--- src/rtl/opc_decode_pipe_if.sv ---
// Fetch-to-decode bundle: instruction/control inputs, registered decode fields
// and the diagnostic counters.
interface opc_decode_pipe_if #(
  parameter int CNT_W = 16
);
  logic             in_valid;
  logic [31:0]      inst;
  logic             stall;
  logic             flush;
  logic             cnt_clr;
  logic             out_valid;
  logic             rt;
  logic             addi;
  logic             andi;
  logic             ori;
  logic             slti;
  logic             lw;
  logic             sw;
  logic             j;
  logic             jal;
  logic             beq;
  logic             bne;
  logic             nop;
  logic             illegal;
  logic [2:0]       alu_op;
  logic [CNT_W-1:0] cnt_inst;
  logic [CNT_W-1:0] cnt_nop;
  logic [CNT_W-1:0] cnt_illegal;

  modport master (
    output in_valid, inst, stall, flush, cnt_clr,
    input  out_valid, rt, addi, andi, ori, slti, lw, sw, j, jal, beq, bne,
           nop, illegal, alu_op, cnt_inst, cnt_nop, cnt_illegal
  );

  modport slave (
    input  in_valid, inst, stall, flush, cnt_clr,
    output out_valid, rt, addi, andi, ori, slti, lw, sw, j, jal, beq, bne,
           nop, illegal, alu_op, cnt_inst, cnt_nop, cnt_illegal
  );
endinterface

--- src/rtl/opc_decode_pipe.sv ---
// Registered MIPS opcode decoder with IF/ID-style stall/flush/valid handling
// and saturating decode/nop/illegal counters.
module opc_decode_pipe #(
  parameter int CNT_W  = 16,
  parameter bit JAL_EN = 1'b1
) (
  input logic              clk,
  input logic              rst,
  opc_decode_pipe_if.slave bus
);

  function automatic logic [CNT_W-1:0] sat_inc(input logic [CNT_W-1:0] c);
    return (&c) ? c : c + 1'b1;
  endfunction

  logic [5:0]  op_p0;
  logic [5:0]  fn_p0;
  logic [10:0] cls_p0;
  logic        nop_p0;
  logic        ill_p0;
  logic [2:0]  alu_p0;

  assign op_p0 = bus.inst[31:26];
  assign fn_p0 = bus.inst[5:0];

  // Stage p0: combinational decode; cls bits are {rt..bne} in port order
  always_comb begin
    cls_p0 = '0;
    nop_p0 = 1'b0;
    ill_p0 = 1'b0;
    alu_p0 = 3'b000;
    if (bus.inst == 32'd0) begin
      nop_p0 = 1'b1;
    end else begin
      unique case (op_p0)
        6'h00: begin
          cls_p0[10] = 1'b1;
          unique case (fn_p0)
            6'h20:   alu_p0 = 3'b000;
            6'h22:   alu_p0 = 3'b001;
            6'h24:   alu_p0 = 3'b010;
            6'h25:   alu_p0 = 3'b011;
            6'h2A:   alu_p0 = 3'b100;
            default: ill_p0 = 1'b1;
          endcase
        end
        6'h08: cls_p0[9] = 1'b1;
        6'h0C: begin cls_p0[8] = 1'b1; alu_p0 = 3'b010; end
        6'h0D: begin cls_p0[7] = 1'b1; alu_p0 = 3'b011; end
        6'h0A: begin cls_p0[6] = 1'b1; alu_p0 = 3'b100; end
        6'h23: cls_p0[5] = 1'b1;
        6'h2B: cls_p0[4] = 1'b1;
        6'h02: cls_p0[3] = 1'b1;
        6'h03: begin
          if (JAL_EN) cls_p0[2] = 1'b1;
          else        ill_p0    = 1'b1;
        end
        6'h04: begin cls_p0[1] = 1'b1; alu_p0 = 3'b001; end
        6'h05: begin cls_p0[0] = 1'b1; alu_p0 = 3'b001; end
        default: ill_p0 = 1'b1;
      endcase
    end
  end

  logic             vld_p1;
  logic [10:0]      cls_p1;
  logic             nop_p1;
  logic             ill_p1;
  logic [2:0]       alu_p1;
  logic [CNT_W-1:0] cnt_inst_p1;
  logic [CNT_W-1:0] cnt_nop_p1;
  logic [CNT_W-1:0] cnt_ill_p1;
  logic             accept_p0;

  assign accept_p0 = bus.in_valid && !bus.stall && !bus.flush;

  // Stage p1: output register; a non-valid slot loads an all-zero bubble
  always_ff @(posedge clk) begin
    if (rst || bus.flush) begin
      vld_p1 <= 1'b0;
      cls_p1 <= '0;
      nop_p1 <= 1'b0;
      ill_p1 <= 1'b0;
      alu_p1 <= 3'b000;
    end else if (!bus.stall) begin
      vld_p1 <= bus.in_valid;
      cls_p1 <= bus.in_valid ? cls_p0 : 11'd0;
      nop_p1 <= bus.in_valid & nop_p0;
      ill_p1 <= bus.in_valid & ill_p0;
      alu_p1 <= bus.in_valid ? alu_p0 : 3'b000;
    end
  end

  // Clear wins over a same-cycle increment
  always_ff @(posedge clk) begin
    if (rst || bus.cnt_clr) begin
      cnt_inst_p1 <= '0;
      cnt_nop_p1  <= '0;
      cnt_ill_p1  <= '0;
    end else if (accept_p0) begin
      cnt_inst_p1 <= sat_inc(cnt_inst_p1);
      if (nop_p0) cnt_nop_p1 <= sat_inc(cnt_nop_p1);
      if (ill_p0) cnt_ill_p1 <= sat_inc(cnt_ill_p1);
    end
  end

  assign bus.out_valid   = vld_p1;
  assign bus.rt          = cls_p1[10];
  assign bus.addi        = cls_p1[9];
  assign bus.andi        = cls_p1[8];
  assign bus.ori         = cls_p1[7];
  assign bus.slti        = cls_p1[6];
  assign bus.lw          = cls_p1[5];
  assign bus.sw          = cls_p1[4];
  assign bus.j           = cls_p1[3];
  assign bus.jal         = cls_p1[2];
  assign bus.beq         = cls_p1[1];
  assign bus.bne         = cls_p1[0];
  assign bus.nop         = nop_p1;
  assign bus.illegal     = ill_p1;
  assign bus.alu_op      = alu_p1;
  assign bus.cnt_inst    = cnt_inst_p1;
  assign bus.cnt_nop     = cnt_nop_p1;
  assign bus.cnt_illegal = cnt_ill_p1;

endmodule

--- src/flat_wrapper.sv ---
// flat-port wrapper written by rule: the top's interface ports become plain ports
module opc_decode_pipe_flat 
#(
  parameter int CNT_W  = 16,
  parameter bit JAL_EN = 1'b1
)
  (clk, rst, bus_in_valid, bus_inst, bus_stall, bus_flush, bus_cnt_clr, bus_out_valid, bus_rt, bus_addi, bus_andi, bus_ori, bus_slti, bus_lw, bus_sw, bus_j, bus_jal, bus_beq, bus_bne, bus_nop, bus_illegal, bus_alu_op, bus_cnt_inst, bus_cnt_nop, bus_cnt_illegal);
  opc_decode_pipe_if #(.CNT_W(CNT_W)) bus_i ();
  input logic clk;
  input logic rst;
  input wire logic [$bits(bus_i.in_valid)-1:0] bus_in_valid;
  input wire logic [$bits(bus_i.inst)-1:0] bus_inst;
  input wire logic [$bits(bus_i.stall)-1:0] bus_stall;
  input wire logic [$bits(bus_i.flush)-1:0] bus_flush;
  input wire logic [$bits(bus_i.cnt_clr)-1:0] bus_cnt_clr;
  output wire logic [$bits(bus_i.out_valid)-1:0] bus_out_valid;
  output wire logic [$bits(bus_i.rt)-1:0] bus_rt;
  output wire logic [$bits(bus_i.addi)-1:0] bus_addi;
  output wire logic [$bits(bus_i.andi)-1:0] bus_andi;
  output wire logic [$bits(bus_i.ori)-1:0] bus_ori;
  output wire logic [$bits(bus_i.slti)-1:0] bus_slti;
  output wire logic [$bits(bus_i.lw)-1:0] bus_lw;
  output wire logic [$bits(bus_i.sw)-1:0] bus_sw;
  output wire logic [$bits(bus_i.j)-1:0] bus_j;
  output wire logic [$bits(bus_i.jal)-1:0] bus_jal;
  output wire logic [$bits(bus_i.beq)-1:0] bus_beq;
  output wire logic [$bits(bus_i.bne)-1:0] bus_bne;
  output wire logic [$bits(bus_i.nop)-1:0] bus_nop;
  output wire logic [$bits(bus_i.illegal)-1:0] bus_illegal;
  output wire logic [$bits(bus_i.alu_op)-1:0] bus_alu_op;
  output wire logic [$bits(bus_i.cnt_inst)-1:0] bus_cnt_inst;
  output wire logic [$bits(bus_i.cnt_nop)-1:0] bus_cnt_nop;
  output wire logic [$bits(bus_i.cnt_illegal)-1:0] bus_cnt_illegal;
  assign bus_i.in_valid = bus_in_valid;
  assign bus_i.inst = bus_inst;
  assign bus_i.stall = bus_stall;
  assign bus_i.flush = bus_flush;
  assign bus_i.cnt_clr = bus_cnt_clr;
  assign bus_out_valid = bus_i.out_valid;
  assign bus_rt = bus_i.rt;
  assign bus_addi = bus_i.addi;
  assign bus_andi = bus_i.andi;
  assign bus_ori = bus_i.ori;
  assign bus_slti = bus_i.slti;
  assign bus_lw = bus_i.lw;
  assign bus_sw = bus_i.sw;
  assign bus_j = bus_i.j;
  assign bus_jal = bus_i.jal;
  assign bus_beq = bus_i.beq;
  assign bus_bne = bus_i.bne;
  assign bus_nop = bus_i.nop;
  assign bus_illegal = bus_i.illegal;
  assign bus_alu_op = bus_i.alu_op;
  assign bus_cnt_inst = bus_i.cnt_inst;
  assign bus_cnt_nop = bus_i.cnt_nop;
  assign bus_cnt_illegal = bus_i.cnt_illegal;
  opc_decode_pipe #(.CNT_W(CNT_W), .JAL_EN(JAL_EN)) u_core (.clk(clk), .rst(rst), .bus(bus_i));
endmodule
--- config.mk ---
export PLATFORM = asap7
export DESIGN_NAME = opc_decode_pipe_flat
export DESIGN_NICKNAME = d
export VERILOG_FILES = /design/src/rtl/opc_decode_pipe_if.sv /design/src/rtl/opc_decode_pipe.sv /design/src/flat_wrapper.sv
export SDC_FILE = /design/constraint.sdc
export NUM_CORES = 1
export LEC_CHECK = 0
export BUFFER_PORTS_ARGS = -buffer_cell BUFx3_ASAP7_75t_R
export CAP_MARGIN = 20
export CORE_MARGIN = 1
export CORE_UTILIZATION = 45
export CORNER = TC
export DETAILED_ROUTE_END_ITERATION = 12
export PLACE_DENSITY = 0.69
export REMOVE_ABC_BUFFERS = 1
export SLEW_MARGIN = 20
export SYNTH_ARGS = -nofsm -noshare
export SYNTH_HDL_FRONTEND = slang
export SYNTH_SLANG_ARGS = --single-unit
export TNS_END_PERCENT = 1
--- constraint.sdc ---
# times in ps, capacitances in fF
create_clock -name clk -period 647 [get_ports clk]
set_input_delay 0 -clock clk [delete_from_list [all_inputs] [get_ports clk]]
set_output_delay 0 -clock clk [all_outputs]
set_load 2 [all_outputs]
==> results of run 1 <==
-- logic make-up (layout without fill, tap and decap cells) --
logic type                count (synthesis)  in the layout
and+or+nand+nor                         177            177
buffers and inverters                    97            226
AOI/OAI and AO/OA                        71             71
DFF                                      65             65
xor gates and xnor gates                  7              7
-- power breakdown --
group	switching, W	internal, W
combinational	0.00000977	0.00000930
clock	0.0000415	0.0000478
sequential	0.000000157	0.000118
total	0.0000514	0.000175
-- layout make-up --
cell class | instances | share of cell area
multi-input cells | 255 | 0.406
flip-flops and latches | 65 | 0.300
repair buffers | 130 | 0.174
inverters | 81 | 0.0562
well taps | 76 | 0.0351
clock buffers | 15 | 0.0280
-- timing repair --
item,CTS,global route
endpoints found under the hold margin,23,2
hold buffers,25,2
setup buffers,0,0
-- worst max-delay path, stage by stage, from the launching register on --
cell and delay (ps):
DFFHQNx1 58, OR5x1 56, OR5x1 57, OR4x1 77, AND4x1 43, NAND3x1 25
AND3x1 28
-- state kept, by name, indices dropped and copies added, names as in the netlist --
| name | cells |
|---|---|
| u_core.bus.nop | 1 |
| u_core.bus.cnt_nop | 16 |
| u_core.bus.cnt_illegal | 16 |
| u_core.bus.cnt_inst | 16 |
| u_core.bus.illegal | 1 |
| u_core.bus.alu_op | 3 |
| u_core.cls_p1 | 11 |
| u_core.bus.out_valid | 1 |
-- cell usage after synthesis --
cell | instances | area [sq um]
INVx1 | 81 | 3.54
DFFHQNx1 | 65 | 19.0
AND3x1 | 37 | 3.24
AND2x2 | 31 | 2.71
OR3x1 | 26 | 2.27
NAND2x1 | 25 | 2.19
AO21x1 | 21 | 1.84
OR4x1 | 20 | 2.04
AO32x1 | 12 | 1.40
OAI21x1 | 12 | 1.40
BUFx2 | 10 | 0.729
OA211x2 | 10 | 1.17
AND4x1 | 8 | 0.816
NOR2x1 | 8 | 0.700
OR2x2 | 8 | 0.700
OR5x1 | 8 | 0.933
XNOR2x2 | 6 | 0.962
AO22x1 | 5 | 0.656
AOI21x1 | 5 | 0.583
BUFx6f | 5 | 0.729
AND5x1 | 3 | 0.350
OA31x2 | 3 | 0.656
AND3x2 | 1 | 0.102
AOI211x1 | 1 | 0.175
BUFx3 | 1 | 0.0875
NAND3x1 | 1 | 0.160
NOR3x1 | 1 | 0.160
OA21x2 | 1 | 0.102
OAI22x1 | 1 | 0.146
XNOR2x1 | 1 | 0.175
-- worst max-delay path by stage --
stage	slack, ps	start	to
after floorplan	310	u_core.bus.cnt_illegal[4]	u_core.bus.cnt_illegal[14]
after global placement	296	u_core.bus.cnt_illegal[4]	u_core.bus.cnt_illegal[14]
final	286	u_core.bus.cnt_illegal[4]	u_core.bus.cnt_illegal[14]
after global routing	273	u_core.bus.cnt_illegal[4]	u_core.bus.cnt_illegal[14]
after detailed placement	291	u_core.bus.cnt_illegal[4]	u_core.bus.cnt_illegal[14]
after CTS	286	u_core.bus.cnt_illegal[4]	u_core.bus.cnt_illegal[14]
-- through the flow --
step           cells   util  area (sq um)  hold WS [ps]
5_1_grt          622  0.587          63.1        0.0772
6_report         622  0.587          63.1          4.52
3_5_place_dp     580  0.552          59.4          39.5
2_1_floorplan    401      -          48.1          18.0
3_3_place_gp     580  0.552          59.4          39.1
4_1_cts          620  0.586          62.9         0.518
-- placed cells by master (no fill, tap or decap) --
cell type  count
BUFx24         1
OR3x1         26
NAND3x1        1
OAI21x1       12
DFFHQNx1      65
OR5x1          8
INVx1         81
NOR3x1         1
OR4x1         20
AOI21x1        5
AND2x2        31
AO21x1        21
XNOR2x1        1
BUFx10         2
AND3x1        37
BUFx3        103
OR2x2          8
OA211x2       10
OA31x2         3
AND4x1         8
OAI22x1        1
AOI211x1       1
AND5x1         3
NAND2x1       25
NOR2x1         8
BUFx2         38
AO32x1        12
XNOR2x2        6
BUFx4f         1
AO22x1         5
AND3x2         1
OA21x2         1
-- layer usage --
layer	routed length, um	track usage	share of wire
M6	0	0	0
M4	106	0.0375	0.10
M3	481	0.163	0.47
M5	58	0.0353	0.056
M2	388	0.174	0.38
M7	0	0	0
==> metrics.cfg, run 1 <==
[outcome]
status = completed

[timing]
worstMarginPinSlew_ps = 115
finalWorstSetupSlack_ps = 286
setup_tns_ps = 0
slew_headroom = 0.640
grt_setup_unrepaired = no
fin_crit_ps = 361
slew_viol_final = 0
fin_skew_ps = 5.67
hold_viol = 0
setup_viol = 0
min_period_over_period = 0.558
fmax_ghz = 2.77

[clocking]
cts_made_buffers = 9
root_buffer = BUFx2
cts_tree = built
cts.sinks = 65
clk_latency_ps = 62
cts-htree-levels = 3
clockBufferDepth = 2
clkTransAtPathRegs_ps = 34
cts.repair.resized = 0

[setup_path]
reg2reg_slack_ps = 286
timing.rr.end = u_core.bus.cnt_illegal[14]
reg2regPathDepth = 6
critPathMaxFanout = 15
crit_arrival_ps = 409
cp_data_required_time_ps = 695
cp-start-kind = flop
path_class = flop to flop
end_kind = flop
timing.rr.start = u_core.bus.cnt_illegal[4]

[floorplan]
row_count = 38
dieHeight_um = 12.5
fp.coreArea_sq_um = 107
start_util = 0.462
ios = 103
fp.dieArea_sq_um = 156
die_x_um = 12.5

[final_layout]
n_fill_cell = 617
n_antenna_cell = 0
nets = 580
final-seq-area_sq_um = 19.0
area_growth_pct = 27.0
multi_input_area_sq_um = 25.6
drive_gt1_frac = 0.375

[synth]
synth_xor_area_frac = 0.0229
synth_simple_gate_area_share = 0.330
ys_ff_latch = 65
yosysWarnings = 1
yosys.area_share.adder = 0
synthDistinctLibCells = 30
seq_area_frac_synth = 0.382
synth_area_per_cell_sq_um = 0.119
synth-compound-area-share = 0.163
synth_comb_area_leader = simple AND/OR/NAND/NOR gates
synthCells = 417
synth_area_sq_um = 49.7

[pwr]
power_density_nw_per_um2 = 3590
irDropWorstVdd_mv = 1.45
power_leakage_nw = 64.3
power.total_w = 0.000227

[global_route]
grt_max_degree = 45
grt_usage = 0.0833
first_global_vias = 3994
gr-total-overflow = 0
grt_pass1_wl_um = 1700

[min_path]
hold_depth = 5
hp-start = rst
min_path_type = primary input to flop
hold_end = u_core.bus.cnt_inst[15]

[place]
dp_hpwl_um = 765
port_buffers = 102
place_congestion = 0.546
dp_slack_ps = 291

[flow_run]
cap_violations = 0

[detailed_routing]
wire_per_inst_um = 1.66
drtIter0Drc = 70
wirelength_um = 1030
vias_per_cell = 6.59
first_pass_iters = 3
via_count = 4099
drc = 0
ant_nets = 0

No activity file was read; power rests on OpenSTA's default activity.
==> run 2: changes to the inputs <==
- clock period: 647 -> 350 ps (I/O delays scaled with it)
==> run 2 against run 1 <==
Effect of this change: clock-buffer cell count shrank 1; die area is the same; sequential cell count is the same; final cell count grew 1.8%; first-iteration DRC count grew 17%; non-clock buffer count grew 11; wire length grew 0.58%; register-to-register slack lost 280 ps; fmax grew 6.2%; global-route usage grew 0.24 points; setup slack lost 280 ps; critical path type unchanged; critical endpoint is now u_core.bus.cnt_inst[15]; largest power group unchanged; highest routed layer unchanged.
==> metrics.cfg, run 2 (synthesis gave the netlist of run 1 again) <==
[clocking]
cts_made_buffers = 9  ; unchanged
clockBufferDepth = 2  ; unchanged
cts_tree = built  ; unchanged
clk_latency_ps = 64  ; was 62 ps
cts-htree-levels = 3  ; unchanged
root_buffer = BUFx2  ; unchanged
cts.sinks = 65  ; unchanged
clkTransAtPathRegs_ps = 33  ; was 34 ps
cts.repair.resized = 0  ; unchanged

[detailed_routing]
via_count = 4110  ; was 4099
drtIter0Drc = 82  ; was 70
ant_nets = 0  ; unchanged
wirelength_um = 1040  ; was 1030 um
first_pass_iters = 2  ; was 3
wl_m2_um = 390  ; was 388 um
wire_per_inst_um = 1.64  ; was 1.66 um
route.m4.wl_um = 114  ; was 106 um
wl_m3_um = 478  ; was 481 um
drc = 0  ; unchanged
vias_per_cell = 6.49  ; was 6.59

[final_layout]
layout_commonest_cell = BUFx3  ; unchanged
final_cell_mix = BUFx3 (116), INVx1 (81), DFFHQNx1 (65)  ; was BUFx3 (103), INVx1 (81), DFFHQNx1 (65)
nets = 591  ; was 580
finalCoreUtilization = 0.593  ; was 0.587
final_area_sq_um = 63.7  ; was 63.1 sq um
finalNonFillerCells = 633  ; was 622
n_antenna_cell = 0  ; unchanged
drive_gt1_frac = 0.388  ; was 0.375
area_growth_pct = 28.3  ; was 27.0%

[pwr]
power_leakage_nw = 66.2  ; was 64.3 nW
power_density_nw_per_um2 = 6130  ; was 3590 nW/um^2
irDropWorstVdd_mv = 2.74  ; was 1.45 mV

[global_route]
grt_usage = 0.0857  ; was 0.0833
first_global_vias = 4091  ; was 3994
grt_pass1_wl_um = 1750  ; was 1700 um
gr-total-overflow = 0  ; unchanged
grt_max_degree = 45  ; unchanged

[timing]
worstMarginPinSlew_ps = 109  ; was 115 ps
setup_tns_ps = 0  ; unchanged
min_period_over_period = 0.971  ; was 0.558
slew_headroom = 0.660  ; was 0.640
hold_viol = 0  ; unchanged
setup_viol = 0  ; unchanged
grt_setup_unrepaired = no  ; unchanged
fin_skew_ps = 5.54  ; was 5.67 ps
whs_ps = 4.81  ; was 4.52 ps
fmax_ghz = 2.94  ; was 2.77 GHz
slew_viol_final = 0  ; unchanged
fin_crit_ps = 340  ; was 361 ps

[place]
dp_hpwl_um = 789  ; was 765 um
placed_cells = 592  ; was 580
port_buffers = 102  ; unchanged
place_congestion = 0.548  ; was 0.546
place_area_sq_um = 60.4  ; was 59.4 sq um

[min_path]
min_path_type = primary input to flop  ; unchanged
hold_depth = 5  ; unchanged
hp-start = bus_inst[29]  ; was rst
hold_end = u_core.cls_p1[1]  ; was u_core.bus.cnt_inst[15]

[outcome]
status = completed  ; unchanged

[floorplan]
fp.dieArea_sq_um = 156  ; unchanged
row_count = 38  ; unchanged
ios = 103  ; unchanged
fp.coreArea_sq_um = 107  ; unchanged
start_util = 0.462  ; unchanged
dieHeight_um = 12.5  ; unchanged
die_x_um = 12.5  ; unchanged

[setup_path]
critical_path.max_stage_delay_ps = 68  ; was 77 ps
timing.critical_path.cells = OR3x1, OR4x1, OR3x1, OR5x1, OR3x1, AOI21x1, BUFx2  ; was OR5x1, OR5x1, OR4x1, AND4x1, NAND3x1, AND3x1
reg2regPathDepth = 7  ; was 6
timing.rr.end = u_core.bus.cnt_inst[15]  ; was u_core.bus.cnt_illegal[14]
cp-start-kind = flop  ; unchanged
cp_data_required_time_ps = 402  ; was 695 ps
reg2reg_slack_ps = 10  ; was 286 ps
path_common_cell = OR3x1  ; was OR5x1
worst-path-buf-inv = 1  ; was 0
critPathMaxFanout = 5  ; was 15
path_class = flop to flop  ; unchanged
timing.rr.start = u_core.bus.cnt_inst[1]  ; was u_core.bus.cnt_illegal[4]
end_kind = flop  ; unchanged
crit_arrival_ps = 392  ; was 409 ps
critPathSlowestCell = DFFHQNx1  ; was OR4x1
cp_top_family = simple AND/OR/NAND/NOR gates  ; unchanged

[flow_run]
cap_violations = 0  ; unchanged

==> run 2: changes by cell type in the layout (fill, tap and decap cells not counted), sizes merged <==
cell / change
BUF: +10
INV: +1
==> run 2: cell type report <==
cell class / count / area (sq um)
fillers: 612 / 43.8
multi-input cells: 255 / 25.6
flip-flops and latches: 65 / 19.0
repair buffers: 141 / 12.0
inverters: 81 / 3.54
well taps: 76 / 2.22
clock buffers: 14 / 1.33
clock inverters: 1 / 0.0729
==> run 2: through the flow <==
step,setup WS [ps],power (W)
final,10.1,0.000391
after global routing,0.465,0.000401
after CTS,7.26,0.000392
after detailed placement,16.4,0.000260
after global placement,20.0,0.000260
after floorplan,12.7,0.000243
==> run 2: metal layers <==
layer | track usage | share of wire
M2 | 0.177 | 0.38
M3 | 0.166 | 0.46
M4 | 0.0438 | 0.11
M5 | 0.0342 | 0.055
M6 | 0 | 0
M7 | 0 | 0
==> run 2: tightest hold or removal path: cells and delay by family <==
family / cells / cell delay [ps]
AND/OR/NAND/NOR: 1 / 18
buffers and inverters: 3 / 44
AO/OA/AOI/OAI: 1 / 22
==> run 2: what timing repair did <==
action,4_1_cts,5_1_grt
hold endpoints to repair,22,0
setup buffers,0,1
setup endpoints to repair,0,1
hold buffers,25,0
==> run 2: worst max path at each step <==
stage | slack [ps] | cells after the start | from | end
4_1_cts | 7 | 7 | u_core.bus.cnt_inst[1] | u_core.bus.cnt_inst[15]
5_1_grt | 0.5 | 7 | u_core.bus.cnt_illegal[4] | u_core.bus.cnt_illegal[9]
3_5_place_dp | 16 | 6 | u_core.bus.cnt_nop[11] | u_core.bus.cnt_nop[3]
3_3_place_gp | 20 | 7 | u_core.bus.cnt_illegal[4] | u_core.bus.cnt_illegal[4]
6_report | 10 | 7 | u_core.bus.cnt_inst[1] | u_core.bus.cnt_inst[15]
2_1_floorplan | 13 | 6 | u_core.bus.cnt_illegal[4] | u_core.bus.cnt_illegal[14]
==> run 2: where the power goes <==
part	switching, W	internal [W]	leakage, nW
Combinational	0.0000181	0.0000171	50.4
Sequential	0.000000174	0.000218	14.2
Clock	0.0000775	0.0000593	1.54
Total	0.0000958	0.000295	66.2
==> run 3: changes to the inputs <==
- ABC_AREA: default -> 1
- PLACE_DENSITY: 0.69 -> 0.67
==> run 3 against run 2 <==
Effect of this change: synthesized cell count rose by 32%; non-clock buffer count fell by 6; sequential cell count did not move; sequential power barely moved.
==> metrics.cfg, run 3 <==
[outcome]
status = completed  ; unchanged

[final_layout]
drive_gt1_frac = 0.346  ; was 0.388
nets = 715  ; was 591
area_growth_pct = 20.5  ; was 28.3%
layout_commonest_cell = BUFx3  ; unchanged
n_antenna_cell = 0  ; unchanged
finalCoreUtilization = 0.555  ; was 0.593
final_cell_mix = BUFx3 (107), INVx1 (78), NAND2x1 (77)  ; was BUFx3 (116), INVx1 (81), DFFHQNx1 (65)
n_fill_cell = 763  ; was 612

[clocking]
cts.sinks = 65  ; unchanged
cts.repair.resized = 0  ; unchanged
cts_tree = built  ; unchanged
cts_made_buffers = 9  ; unchanged
clkTransAtPathRegs_ps = 22  ; was 33 ps
clk_latency_ps = 63  ; was 64 ps
root_buffer = BUFx4  ; was BUFx2
clockBufferDepth = 2  ; unchanged
cts-htree-levels = 3  ; unchanged

[setup_path]
cp_data_required_time_ps = 407  ; was 402 ps
cp-start-kind = flop  ; unchanged
crit_arrival_ps = 378  ; was 392 ps
end_kind = flop  ; unchanged
critPathMaxFanout = 7  ; was 5
path_class = flop to flop  ; unchanged

[timing]
slew_viol_final = 0  ; unchanged
worstMarginPinSlew_ps = 185  ; was 109 ps
finalWorstSetupSlack_ps = 28.9  ; was 10.1 ps
fin_crit_ps = 321  ; was 340 ps
fmax_ghz = 3.11  ; was 2.94 GHz
min_period_over_period = 0.917  ; was 0.971
hold_viol = 0  ; unchanged
setup_tns_ps = 0  ; unchanged
grt_setup_unrepaired = no  ; unchanged
fin_skew_ps = 4.13  ; was 5.54 ps
setup_viol = 0  ; unchanged
slew_headroom = 0.422  ; was 0.660

[flow_run]
cap_violations = 0  ; unchanged

[detailed_routing]
drtIter0Drc = 78  ; was 82
wire_per_inst_um = 1.67  ; was 1.64 um
drc = 0  ; unchanged
wirelength_um = 1280  ; was 1040 um
via_count = 4698  ; was 4110
ant_nets = 0  ; unchanged
first_pass_iters = 4  ; was 2
vias_per_cell = 6.12  ; was 6.49

[floorplan]
die_x_um = 14.1  ; was 12.5 um
row_count = 44  ; was 38
start_util = 0.461  ; was 0.462
fp.dieArea_sq_um = 200  ; was 156 sq um
ios = 103  ; unchanged
fp.coreArea_sq_um = 144  ; was 107 sq um
dieHeight_um = 14.1  ; was 12.5 um

[synth]
synth_area_sq_um = 66.3  ; was 49.7 sq um
ys_top_cells_by_count = INVx1 (79), NAND2x1 (77), NOR2x1 (75), DFFHQNx1 (65), AOI21x1 (50)  ; was INVx1 (81), DFFHQNx1 (65), AND3x1 (37), AND2x2 (31), OR3x1 (26)
synth_area_leader_cell = DFFHQNx1  ; unchanged
yosysWarnings = 1  ; unchanged
async_flop_share = 0  ; unchanged
seq_area_frac_synth = 0.286  ; was 0.382
synth_flop_cell = DFFHQNx1  ; unchanged
synthCells = 549  ; was 417
yosysTopAreaCellShare = 0.286  ; was 0.382
synthDistinctLibCells = 31  ; was 30
yosysMostFrequentCell = INVx1  ; unchanged
synth_area_per_cell_sq_um = 0.121  ; was 0.119 sq um
ys_ff_latch = 65  ; unchanged
synthTopCellsByArea = DFFHQNx1 (29%), NAND2x1 (10%), NOR2x1 (9.9%), AOI21x1 (8.8%), NAND3x1 (7.3%)  ; was DFFHQNx1 (38%), INVx1 (7.1%), AND3x1 (6.5%), AND2x2 (5.5%), OR3x1 (4.6%)

[global_route]
gr-total-overflow = 0  ; unchanged
first_global_vias = 4659  ; was 4091
grt_max_degree = 29  ; was 45
grt_pass1_wl_um = 2100  ; was 1750 um
grt_usage = 0.0824  ; was 0.0857

[min_path]
min_path_type = primary input to flop  ; unchanged

[pwr]
power_density_nw_per_um2 = 5520  ; was 6130 nW/um^2
power_leakage_nw = 75.7  ; was 66.2 nW
irDropWorstVdd_mv = 1.60  ; was 2.74 mV
power.total_w = 0.000441  ; was 0.000391 W

[place]
dp_slack_ps = 29.7  ; was 16.4 ps
dp_hpwl_um = 979  ; was 789 um
place_congestion = 0.541  ; was 0.548
port_buffers = 102  ; unchanged

-- run 3: changes by cell type after synthesis, sizes merged, moves of 10 or more --
cell	delta
AND3	-24
AOI21	+45
INV	+14
NAND2	+57
NAND3	+31
NOR2	+75
OA211	-10
OAI21	+15
OR3	-22
OR4	-19
XOR2	+25
-- run 3: final timing paths --
kind,cells past startpoint,slack [ps],startpoint,end
max,10,29,u_core.bus.cnt_inst[0],u_core.bus.cnt_inst[5]
min reg2reg,1,54,u_core.bus.cnt_inst[9],u_core.bus.cnt_inst[9]
max reg2reg,10,29,u_core.bus.cnt_inst[0],u_core.bus.cnt_inst[5]
min,5,6,bus_inst[2],u_core.bus.alu_op[1]
-- run 3: metrics by stage --
step	std cells	hold WS, ps	instance area (sq um)
4_1_cts	768	2.71	79.8
6_report	768	5.78	79.8
2_1_floorplan	531	10.0	64.0
3_5_place_dp	727	39.0	76.1
3_3_place_gp	727	38.1	76.1
5_1_grt	768	2.98	79.8
-- run 3: logic make-up (layout without fill, tap and decap cells) --
family          after synthesis  after routing  share of synthesized area
simple gates                245            245                      0.381
buf+inv                     113            244                     0.0999
compound gates              101            101                      0.172
flops                        65             65                      0.286
xor+xnor                     25             25                     0.0605
-- run 3: critical path, stage by stage, from the launching register on --
cell      delay [ps]
DFFHQNx1          69
NOR2x1            24
NAND2x1           12
INVx1             21
NAND3x1           18
INVx1             16
AND3x1            58
NOR2x2            33
BUFx3             33
AOI21x1           15
NOR2x1            13
-- run 3: final cells by class --
class,count,area [sq um],share of cell area
timing repair buffer,135,11.5,0.144
inverter,95,4.42,0.0553
tap,88,2.57,0.0321
sequential,65,19.0,0.237
clock inverter,1,0.0729,0.000913
multi-input combinational,371,40.7,0.510
clock buffer,13,1.65,0.0206
-- run 3: layer usage --
layer | vias up | track usage | wire (um)
M4 | 60 | 0.0310 | 97
M1 | 1964 | - | -
M3 | 185 | 0.156 | 582
M5 | 0 | 0.0338 | 56
M7 | - | 0 | 0
M2 | 2489 | 0.183 | 542
M6 | 0 | 0 | 0
-- run 3: power by group --
group	internal (W)	switching (W)	leakage, nW
combinational	0.0000201	0.0000338	59.3
clock	0.0000882	0.0000793	2.21
sequential	0.000219	0.000000343	14.2
total	0.000327	0.000113	75.7
-- run 3: what timing repair did --
| item | in CTS | in global routing |
|---|---|---|
| setup buffers | 0 | 0 |
| hold buffers | 27 | 0 |
| endpoints found under the hold margin | 24 | 0 |
